## config.mk

```make
export PLATFORM = ihp-sg13g2
export DESIGN_NAME = seq_gen_flat
export DESIGN_NICKNAME = d
export VERILOG_FILES = /design/src/rtl/seq_pkg.sv /design/src/rtl/seq_gen_if.sv /design/src/rtl/seq_gen.sv /design/src/flat_wrapper.sv
export SDC_FILE = /design/constraint.sdc
export NUM_CORES = 1
export LEC_CHECK = 0
export BUFFER_PORTS_ARGS = -buffer_cell sg13g2_buf_2
export CAP_MARGIN = 30
export CELL_PAD_IN_SITES_DETAIL_PLACEMENT = 2
export CELL_PAD_IN_SITES_GLOBAL_PLACEMENT = 2
export CORE_MARGIN = 35
export CORE_UTILIZATION = 39
export DETAILED_ROUTE_END_ITERATION = 7
export PLACE_DENSITY = 0.87
export SYNTH_ARGS = -nofsm -noshare
export SYNTH_HDL_FRONTEND = slang
export SYNTH_SLANG_ARGS = --single-unit
```

## constraint.sdc

```tcl
create_clock -name clk -period 2.25 [get_ports clk]
set_clock_uncertainty 0.05 [all_clocks]
set_input_delay 0.3375 -clock clk [delete_from_list [all_inputs] [get_ports clk]]
set_output_delay 0.3375 -clock clk [all_outputs]
set_load 0.1 [all_outputs]
```

## src/rtl/seq_pkg.sv

```systemverilog
// seq_pkg: shared definitions for the serial pattern generator and for
// benches that detect the patterns it emits.
//   state_t   - FSM state encoding (IDLE, SEND, DONE)
//   MAX_W     - widest pattern the border helper supports
//   border()  - length of the longest proper suffix of a pattern that
//               equals its prefix (0..w-1)
package seq_pkg;

  localparam int MAX_W = 8;

  typedef enum logic [1:0] {
    IDLE = 2'd0,
    SEND = 2'd1,
    DONE = 2'd2
  } state_t;

  // p holds the pattern in its low w bits, MSB first.
  // Longer candidates are tried later, so the last match wins.
  function automatic logic [3:0] border(input logic [MAX_W-1:0] p, input int w);
    logic [3:0] b;
    logic       ok;
    b = '0;
    for (int k = 1; k < MAX_W; k++) begin
      if (k < w) begin
        ok = 1'b1;
        for (int i = 0; i < MAX_W; i++)
          if (i < k && p[w-k+i] != p[i]) ok = 1'b0;
        if (ok) b = 4'(k);
      end
    end
    return b;
  endfunction

endpackage

```

## src/rtl/seq_gen_if.sv

```systemverilog
// seq_gen_if: burst request / serial output bundle for seq_gen.
//   start, pattern, count, overlap : burst request (master -> slave)
//   dout, dvalid, busy, done       : serial stream and status (slave -> master)
interface seq_gen_if #(
  parameter int WIDTH = 4,
  parameter int CNT_W = 4
);
  logic             start;
  logic [WIDTH-1:0] pattern;
  logic [CNT_W-1:0] count;
  logic             overlap;
  logic             dout;
  logic             dvalid;
  logic             busy;
  logic             done;

  modport master (output start, pattern, count, overlap,
                  input  dout, dvalid, busy, done);
  modport slave  (input  start, pattern, count, overlap,
                  output dout, dvalid, busy, done);
endinterface

```

## src/rtl/seq_gen.sv

```systemverilog
// seq_gen: emits `count` repetitions of `pattern` MSB first on dout. With
// overlap set, every repetition after the first skips the leading k bits
// that are already present as the previous copy's border.
//   clk  - clock, rising edge
//   rst  - synchronous active-high reset
//   bus  - seq_gen_if.slave (request in, dout/dvalid/busy/done out)
module seq_gen
  import seq_pkg::*;
#(
  parameter int WIDTH = 4,
  parameter int CNT_W = 4
) (
  input  logic     clk,
  input  logic     rst,
  seq_gen_if.slave bus
);

  localparam int IDX_W = $clog2(WIDTH);

  state_t           state, state_n;
  logic [WIDTH-1:0] pat, pat_n;
  logic [3:0]       kreg, k_n;
  logic [IDX_W-1:0] idx, idx_n;   // bit of pat currently on dout
  logic [CNT_W-1:0] rep, rep_n;   // repetitions left, including current

  always_ff @(posedge clk) begin
    if (rst) begin
      state <= IDLE;
      pat   <= '0;
      kreg  <= '0;
      idx   <= '0;
      rep   <= '0;
    end else begin
      state <= state_n;
      pat   <= pat_n;
      kreg  <= k_n;
      idx   <= idx_n;
      rep   <= rep_n;
    end
  end

  always_comb begin
    state_n = state;
    pat_n   = pat;
    k_n     = kreg;
    idx_n   = idx;
    rep_n   = rep;
    case (state)
      IDLE: if (bus.start) begin
        pat_n   = bus.pattern;
        rep_n   = bus.count;
        k_n     = bus.overlap ? border(MAX_W'(bus.pattern), WIDTH) : 4'd0;
        idx_n   = IDX_W'(WIDTH-1);
        state_n = (bus.count == '0) ? DONE : SEND;
      end
      SEND: begin
        if (idx == '0) begin
          if (rep == CNT_W'(1)) state_n = DONE;
          else begin
            rep_n = rep - CNT_W'(1);
            // next copy resumes just past the shared border
            idx_n = IDX_W'(WIDTH-1-int'(kreg));
          end
        end else begin
          idx_n = idx - IDX_W'(1);
        end
      end
      DONE:    state_n = IDLE;
      default: state_n = IDLE;
    endcase
  end

  // Outputs depend only on registered state.
  assign bus.dvalid = (state == SEND);
  assign bus.dout   = (state == SEND) ? pat[idx] : 1'b0;
  assign bus.busy   = (state != IDLE);
  assign bus.done   = (state == DONE);

endmodule

```

## src/flat_wrapper.sv

```systemverilog
// flat-port wrapper written by rule: the top's interface ports become plain ports
module seq_gen_flat import seq_pkg::*;
#(
  parameter int WIDTH = 4,
  parameter int CNT_W = 4
)
  (clk, rst, bus_start, bus_pattern, bus_count, bus_overlap, bus_dout, bus_dvalid, bus_busy, bus_done);
  seq_gen_if #(.WIDTH(WIDTH), .CNT_W(CNT_W)) bus_i ();
  input  logic clk;
  input  logic rst;
  input wire logic [$bits(bus_i.start)-1:0] bus_start;
  input wire logic [$bits(bus_i.pattern)-1:0] bus_pattern;
  input wire logic [$bits(bus_i.count)-1:0] bus_count;
  input wire logic [$bits(bus_i.overlap)-1:0] bus_overlap;
  output wire logic [$bits(bus_i.dout)-1:0] bus_dout;
  output wire logic [$bits(bus_i.dvalid)-1:0] bus_dvalid;
  output wire logic [$bits(bus_i.busy)-1:0] bus_busy;
  output wire logic [$bits(bus_i.done)-1:0] bus_done;
  assign bus_i.start = bus_start;
  assign bus_i.pattern = bus_pattern;
  assign bus_i.count = bus_count;
  assign bus_i.overlap = bus_overlap;
  assign bus_dout = bus_i.dout;
  assign bus_dvalid = bus_i.dvalid;
  assign bus_busy = bus_i.busy;
  assign bus_done = bus_i.done;
  seq_gen #(.WIDTH(WIDTH), .CNT_W(CNT_W)) u_core (.clk(clk), .rst(rst), .bus(bus_i));
endmodule
```

---- Word level (Yosys, flattened, before mapping) ----
Cells that the tools add are included.
operators by class
  $add $sub $neg .......................... 3
  multiply operators ...................... 0
  div/mod/pow operators ................... 0
  magnitude comparators ................... 1
  equal/unequal tests ..................... 14
  shift operators ......................... 0
  mux-type cells .......................... 32
  bitwise operators ....................... 0
  reduce and logical (&&, ||, !) cells .... 9
operators by type and width
  operator                                                              count
  2-bit two-way mux                                                     10
  1-bit two-way mux                                                     15
  4-bit two-way mux                                                     3
  2-bit case mux with 2 select lines                                    2
  4-bit case mux with 2 select lines                                    1
  1-bit != test                                                         6
  3-bit AND reduction                                                   2
  4-bit by 1-bit == test with 1-bit output, second input constant       1
  2-bit logical NOT                                                     2
  4-bit logical NOT                                                     1
  2-bit by 1-bit != test with 1-bit output, second input constant       2
  2-bit != test, second input constant                                  2
  4-bit AND reduction                                                   1
  2-bit nonzero test                                                    2
  4-bit by 1-bit subtractor with 4-bit output, second input constant    1
  2-bit by 3-bit < comparator with 1-bit output, second input constant  1
  3-bit != test, second input constant                                  1
  1-bit binary-select mux with 2-bit select                             1
  2-bit by 1-bit == test with 1-bit output, second input constant       1
  2-bit == test, second input constant                                  1
  2-bit AND reduction                                                   1
  2-bit by 1-bit subtractor with 2-bit output, second input constant    1
  2-bit subtractor, first input constant                                1
word-level totals
  register bits after elaboration ......... 14
  latch bits .............................. 0
  RAM bits ................................ 0
  bits in read-only memories .............. 0
  input port bits ......................... 12
  memories ................................ 0

---- Logic depth before layout (Yosys ltp) ----
Gate-level depths: netlist of the first run.
  word-level depth ........................ 8
  mapped depth ............................ 6

---- Least setup slack after synthesis of the first run ----
OpenSTA, ideal clock, no wires.
  path kind ............................... reg-to-output
  start point ............................. reg u_core.state[1]
  end point ............................... out bus_done
  data arrival time ....................... 884 ps
  setup slack ............................. 978 ps
  stages on the path, launching flop included .. 3
  cells stage by stage .................... dfrbpq_1 -> inv_1 -> nor2_1
on the way
  longest elaborated chain between the ends .. 1
ends and longest elaborated chain
  element                 RTL line            source
  from (decl)             seq_gen.sv:20       state_t state, state_n;
  from (signal assigned)  seq_gen.sv:34       state <= state_n;
  2-bit == test           seq_gen.sv:77       assign bus.done = (state == DONE);
  to (decl)               flat_wrapper.sv:18  output wire logic [$bits(bus_i.done)-1:0] bus_done;
Every way passes these cells.

---- Worst setup path after layout of the first run ----
  start point ............................. reg u_core.state[0]
  end point ............................... out bus_dvalid
on the way
  longest elaborated chain between the ends .. 1
ends and longest elaborated chain
  element                                   RTL line            source
  2-bit by 1-bit == test with 1-bit output  seq_gen.sv:74       assign bus.dvalid = (state == SEND);
  to (decl)                                 flat_wrapper.sv:16  output wire logic [$bits(bus_i.dvalid)-1:0] bus_dvalid;
Every way passes these cells.

==> flow_summary.ini, run 1 <==
[placement]
gp_congestion = 0.4828
dp_hpwl_mm = 2.842
preCtsSetupSlack_ns = 1.018
portBuffers = 15

[clock_tree]
post-cts-setup-buffer-count = 0
ctsResizeCount = 0
clock_latency_ns = 0.18
cts_tree = built
clkSlewWorstSetupHoldPaths_ns = 0.08
clockRootBuffer = buf_2
ctsHtreeMaxLevel = 1
ctsHoldBuffers = 0
cts_sinks = 14
cts_buffers = 3
cts_buffer_depth = 2

[synth]
avgSynthCellArea_um2 = 15.71
synthCells = 99
synth.distinct_cells = 26
yosys_warnings = 1
netlist_area_um2 = 1555
ys_ff_latch = 14
ys_seq_area_frac = 0.4411

[pwr]
p_per_area_nw_per_um2 = 317.1
ir_worst_vdd_mv = 2.653
p_leak_nw = 113.1

[timing]
rsz0062_at_grt = false
finalHoldViolCount = 0
setup_viol = 0
setup-tns-final_ns = 0
clock.fmax_mhz = 701.6
tightest_slew_ns = 0.2187
finalCriticalPeriod_ns = 1.425
period_share = 0.6335
slew_violations = 0
worst_slack_ns = 0.8246
drv_fanout = 0
max_slew_margin = 0.9128

[floorplan]
dieArea_um2 = 17730
ioPinCount = 16
die_w_um = 133.1
tap_cells = 0
core_area_um2 = 3565
initial_core_util = 0.4361
die_h_um = 133.1
rows = 15

[detailed_routing]
wl_mm = 3.391
dr.pass1.iters = 4
first_iter_violations = 25
route.detailed.drc = 0
ant_nets = 0
via_per_inst = 5.638
avgRoutedWirePerCell_um = 26.08
vias = 733

[grt]
grt_overflow_total = 0
grt_pass1_wl_mm = 5.097
grt_antenna_before_repair = 0
grt_start_max_net_pins = 9
grt_pass1_vias = 804
grt_util_all_layers = 0.02561

[critical_path]
crit_fanout = 6
critical_path_arrival_ns = 1.04
path_class = register to primary output
critPathTopFamily = buffers and inverters
worstSetupStartpointType = register
cpMaxStageDelayCell = buf_2
critPathCaptureType = primary output
critPathMaxStageDelay_ns = 0.25
cp_cell_sequence = nor2b_1 -> buf_1 -> buf_2
required_ns = 1.86
path_buf_inv = 2

[status]
status = finished clean

[flow_run]
cap_violations = 0

[finish]
fillers = 247
fin_nets = 144
syn_to_final_growth_pct = 14.47
layout-drive-gt1-share = 0.2000
n_antenna_cell = 0

[min_path]
hp-class = register to register
## cells by family after synthesis
kind of cell    Yosys count  synth area share
simple gates             51            0.2906
compound gates           22            0.1376
flops                    14            0.4411
mux                       4           0.05951
buf+inv                   4           0.03851
xor+xnor                  3           0.02801
other cells               1          0.004668
## cells in the mapped netlist
| cell | instances | area share |
|---|---|---|
| a21o_1 | 1 | 0.0082 |
| o21ai_1 | 6 | 0.035 |
| nor2_1 | 9 | 0.042 |
| mux2_1 | 3 | 0.035 |
| nand2b_2 | 3 | 0.028 |
| a21oi_2 | 1 | 0.0093 |
| nand4_1 | 2 | 0.014 |
| mux4_1 | 1 | 0.025 |
| xor2_1 | 1 | 0.0093 |
| a21oi_1 | 11 | 0.064 |
| nor2_2 | 2 | 0.014 |
| dfrbpq_1 | 14 | 0.44 |
| or2_1 | 1 | 0.0058 |
| or4_1 | 1 | 0.0093 |
| buf_1 | 1 | 0.0047 |
| nor2b_1 | 8 | 0.047 |
| inv_1 | 1 | 0.0035 |
| tiehi | 1 | 0.0047 |
| nand2_1 | 15 | 0.070 |
| buf_8 | 2 | 0.030 |
| nor3_1 | 3 | 0.018 |
| or2_2 | 2 | 0.014 |
| a22oi_1 | 3 | 0.021 |
| nand2b_1 | 1 | 0.0058 |
| and2_1 | 4 | 0.023 |
| xnor2_1 | 2 | 0.019 |
## placed cells by master (no fill, tap or decap)
| master | synthesis | layout |
|---|---|---|
| buf_2 | 0 | 18 |
| nand2_1 | 15 | 15 |
| dfrbpq_1 | 14 | 14 |
| tiehi | 1 | 14 |
| a21oi_1 | 11 | 11 |
| nor2_1 | 9 | 9 |
| nor2b_1 | 8 | 8 |
| o21ai_1 | 6 | 6 |
| and2_1 | 4 | 4 |
| nand2b_2 | 3 | 3 |
| nor3_1 | 3 | 3 |
| a22oi_1 | 3 | 3 |
| mux2_1 | 3 | 3 |
| buf_1 | 1 | 3 |
| or2_2 | 2 | 2 |
| nor2_2 | 2 | 2 |
| xnor2_1 | 2 | 2 |
| nand4_1 | 2 | 2 |
| mux4_1 | 1 | 1 |
| inv_1 | 1 | 1 |
| a21oi_2 | 1 | 1 |
| or4_1 | 1 | 1 |
| or2_1 | 1 | 1 |
| nand2b_1 | 1 | 1 |
| a21o_1 | 1 | 1 |
| xor2_1 | 1 | 1 |
## path summary, 6_finish.rpt
kind | start | to | slack, ns | cells after the start
min | u_core.pat[2] | u_core.pat[2] | 0.26 | 2
max | u_core.state[0] | bus_dvalid | 0.82 | 3
min reg2reg | u_core.pat[2] | u_core.pat[2] | 0.26 | 2
max reg2reg | u_core.state[0] | u_core.rep[2] | 1.05 | 6
## flip-flops by register name, summed over array words and instances, names as in the netlist
name and count:
u_core.state 2, u_core.pat 4, u_core.idx 2, u_core.kreg 2, u_core.rep 4
## through the flow
stage | util | area, um^2 | hold slack, ns | std cells | power [W]
global placement | 0.4916 | 1753 | 0.2406 | 127 | 0.0004932
global route | 0.4992 | 1780 | 0.2730 | 130 | 0.0005854
floorplan | - | 1649 | 0.2256 | 112 | 0.0004696
CTS | 0.4992 | 1780 | 0.2681 | 130 | 0.0005694
finish | 0.4992 | 1780 | 0.2639 | 130 | 0.0005644
detailed placement | 0.4916 | 1753 | 0.2442 | 127 | 0.0004960
## worst register-to-register path, delay by kind of cell (launching register included)
family	cells	stage delay, ns
AO/OA/AOI/OAI	2	0.25
buffers and inverters	1	0.18
flip-flops	1	0.24
AND/OR/NAND/NOR	3	0.39
## final cells by class
class	count	area, um^2	share of cell area
Timing Repair Buffer	18	157.9	0.08868
Sequential cell	14	685.8	0.3853
Multi-Input combinational cell	80	802.0	0.4506
Tie cell	14	101.6	0.05708
Clock buffer	3	27.22	0.01529
Inverter	1	5.443	0.003058
## where the power goes
part | total (W) | internal [W] | switching, W
combinational | 0.000117 | 0.0000480 | 0.0000692
clock | 0.0000753 | 0.0000269 | 0.0000483
sequential | 0.000372 | 0.000359 | 0.0000132
## layer usage
layer | vias up | track usage | wire length [um]
Metal5 | - | 0 | 0
Metal4 | 0 | 0 | 7
Metal3 | 4 | 0.04319 | 1539
Metal2 | 334 | 0.06096 | 1844
Metal1 | 395 | - | -
No activity file was read; power rests on OpenSTA's default activity.
==> run 2, diff against run 1 <==
ABC_AREA = 1   (was unset)
CORE_UTILIZATION = 34   (was 39)
PLACE_DENSITY = 0.81   (was 0.87)
clock period = 1.4 ns   (was 2.25 ns; I/O delays follow)
==> run 2 against run 1 <==
Net effect:
- via count is 3.3% higher
- register-to-register slack got worse by 0.74 ns
- sequential power up 72%
- critical endpoint is now bus_dout
- largest power group unchanged
==> flow_summary.ini, run 2 <==
[critical_path]
required_ns = 1.14
critPathCaptureType = primary output
critPathMaxStageDelay_ns = 0.25
crit_fanout = 5
path_buf_inv = 2
cpMostUsedCell = a21oi_1
cp_cell_sequence = inv_1 -> a21oi_1 -> o21ai_1 -> a21oi_1 -> buf_2
cpMaxStageDelayCell = dfrbpq_1
critPathTopFamily = buffers and inverters
path_class = register to primary output
worstSetupStartpointType = register
critical_path_arrival_ns = 0.95

[timing]
tightest_slew_ns = 0.2183
clock.fmax_mhz = 824.2
finalCriticalPeriod_ns = 1.213
finalHoldViolCount = 0
setup-tns-final_ns = 0
max_slew_margin = 0.9129
drv_fanout = 0
rsz0062_at_grt = false
period_share = 0.8666
setup_viol = 0
slew_violations = 0

[clock_tree]
ctsHoldBuffers = 0
post-cts-setup-buffer-count = 0
cts_tree = built
ctsHtreeMaxLevel = 1
clkSlewWorstSetupHoldPaths_ns = 0.07
cts_sinks = 14
clockRootBuffer = buf_2
ctsResizeCount = 0
clock_latency_ns = 0.18
cts_buffers = 3
cts_buffer_depth = 2

[detailed_routing]
routed-wl-metal3_mm = 1.428
first_iter_violations = 35
wl_mm = 3.504
via_per_inst = 5.150
wl_metal2_mm = 2.058
wl_metal4_um = 18
ant_nets = 0
vias = 757
dr.pass1.iters = 3
avgRoutedWirePerCell_um = 23.84
route.detailed.drc = 0

[floorplan]
die_w_um = 137.2
ioPinCount = 16
core_area_um2 = 4287
initial_core_util = 0.3576
tap_cells = 0
rows = 17
dieArea_um2 = 18810
die_h_um = 137.2

[synth]
synth-xor-area-share = 0.05681
synth_top_area_share = 0.4474
synth_compound_gate_area_share = 0.1325
netlist_area_um2 = 1533
ys_ff_latch = 14
ys_seq_area_frac = 0.4474
synth_most_common_cell = nand2_1
synth_top_flop_cell = dfrbpq_1
avgSynthCellArea_um2 = 13.57
synthCells = 113
yosys_warnings = 1
synth_area_leader_cell = dfrbpq_1
yosys.area_share.simple = 0.2994
synth_comb_area_leader = simple AND/OR/NAND/NOR gates
synth.distinct_cells = 19
synth_common_cells = 18 x nand2_1, 15 x nor2_1, 14 x dfrbpq_1
synthMuxAreaShare = 0
synth_area_leaders = dfrbpq_1 45%, nand2_1 8.5%, a21oi_1 7.7%

[placement]
post_dp_cell_area_um2 = 1784
dp_hpwl_mm = 3.065
portBuffers = 15
gp_congestion = 0.4715

[grt]
grt_util_all_layers = 0.02571
grt_pass1_vias = 882
grt_overflow_total = 0
grt_start_max_net_pins = 9
grt_antenna_before_repair = 0
grt_pass1_wl_mm = 5.558

[pwr]
p_per_area_nw_per_um2 = 588.3
p_leak_nw = 151.4
ir_worst_vdd_mv = 3.950

[finish]
syn_to_final_growth_pct = 18.11
final_core_util = 0.4223
fin_nets = 161
finalInstanceArea_um2 = 1811
layout-drive-gt1-share = 0.1633
largest_registers = u_core.pat (4), u_core.rep (4)
n_antenna_cell = 0
final_cell_mix = 18 x nand2_1, 18 x buf_2, 15 x nor2_1

[status]
status = finished clean

[min_path]
hp-class = input pin to register

[flow_run]
cap_violations = 0
-- run 2: cell count changes after synthesis, sizes merged, moves of 2 or more --
cell and delta:
nand3 +8, nor2b -3, nand2 +6, nor3 -2, and2 -4, nor2 +5
xnor2 +2, mux2 -3, buf -2, nand4 -2, or2 -3, inv +12
-- run 2: cell type report --
| type | count | area [um^2] |
|---|---|---|
| clock buffers | 3 | 27.22 |
| fillers | 327 | 2477 |
| inverters | 13 | 81.65 |
| multi-input cells | 84 | 749.3 |
| flip-flops and latches | 14 | 685.8 |
| tie cells | 14 | 101.6 |
| repair buffers | 19 | 165.1 |
-- run 2: cell families after synthesis --
| kind of cell | after synthesis |
|---|---|
| other | 1 |
| buffers and inverters | 14 |
| AND/OR/NAND/NOR | 56 |
| XOR/XNOR | 6 |
| AO/OA/AOI/OAI | 22 |
| flip-flops | 14 |
-- run 2: path summary, 6_finish.rpt --
kind | startpoint | endpoint | cells past startpoint | slack (ns)
setup / recovery | u_core.idx[1] | bus_dout | 5 | 0.19
setup reg to reg | u_core.idx[0] | u_core.idx[0] | 6 | 0.31
hold / removal | rst | u_core.idx[1] | 2 | 0.13
hold reg to reg | u_core.pat[2] | u_core.pat[2] | 2 | 0.26
-- run 2: worst register-to-register path, stage delays in order, from the launching register on --
cell      delay, ns
dfrbpq_1       0.25
nor2_1         0.14
nand3_1        0.11
nand2_1        0.12
nand2_1        0.12
nand2_1        0.07
nor2b_1        0.11
-- run 2: power by group --
| group | total [W] | switching (W) | internal (W) |
|---|---|---|---|
| Clock | 0.000122 | 0.0000784 | 0.0000433 |
| Sequential | 0.000639 | 0.0000315 | 0.000607 |
| Combinational | 0.000305 | 0.000205 | 0.0000995 |
| Total | 0.00107 | 0.000315 | 0.000750 |
-- run 2: routing by layer --
metal,vias to the layer above,global-route usage,share of wire
Metal1,431,-,-
Metal3,2,0.03966,0.41
Metal4,0,0,0.0051
Metal5,-,0,0
Metal2,324,0.06597,0.59
-- run 2: through the flow --
step	setup slack [ns]	std cells	power [W]	hold slack [ns]
floorplan	0.1487	126	0.0008710	0.2127
global placement	0.4102	144	0.0009472	0.2322
detailed placement	0.3556	144	0.0009586	0.2425
CTS	0.1699	147	0.001077	0.1242
global route	0.08994	147	0.001125	0.1152
finish	0.1868	147	0.001065	0.1308
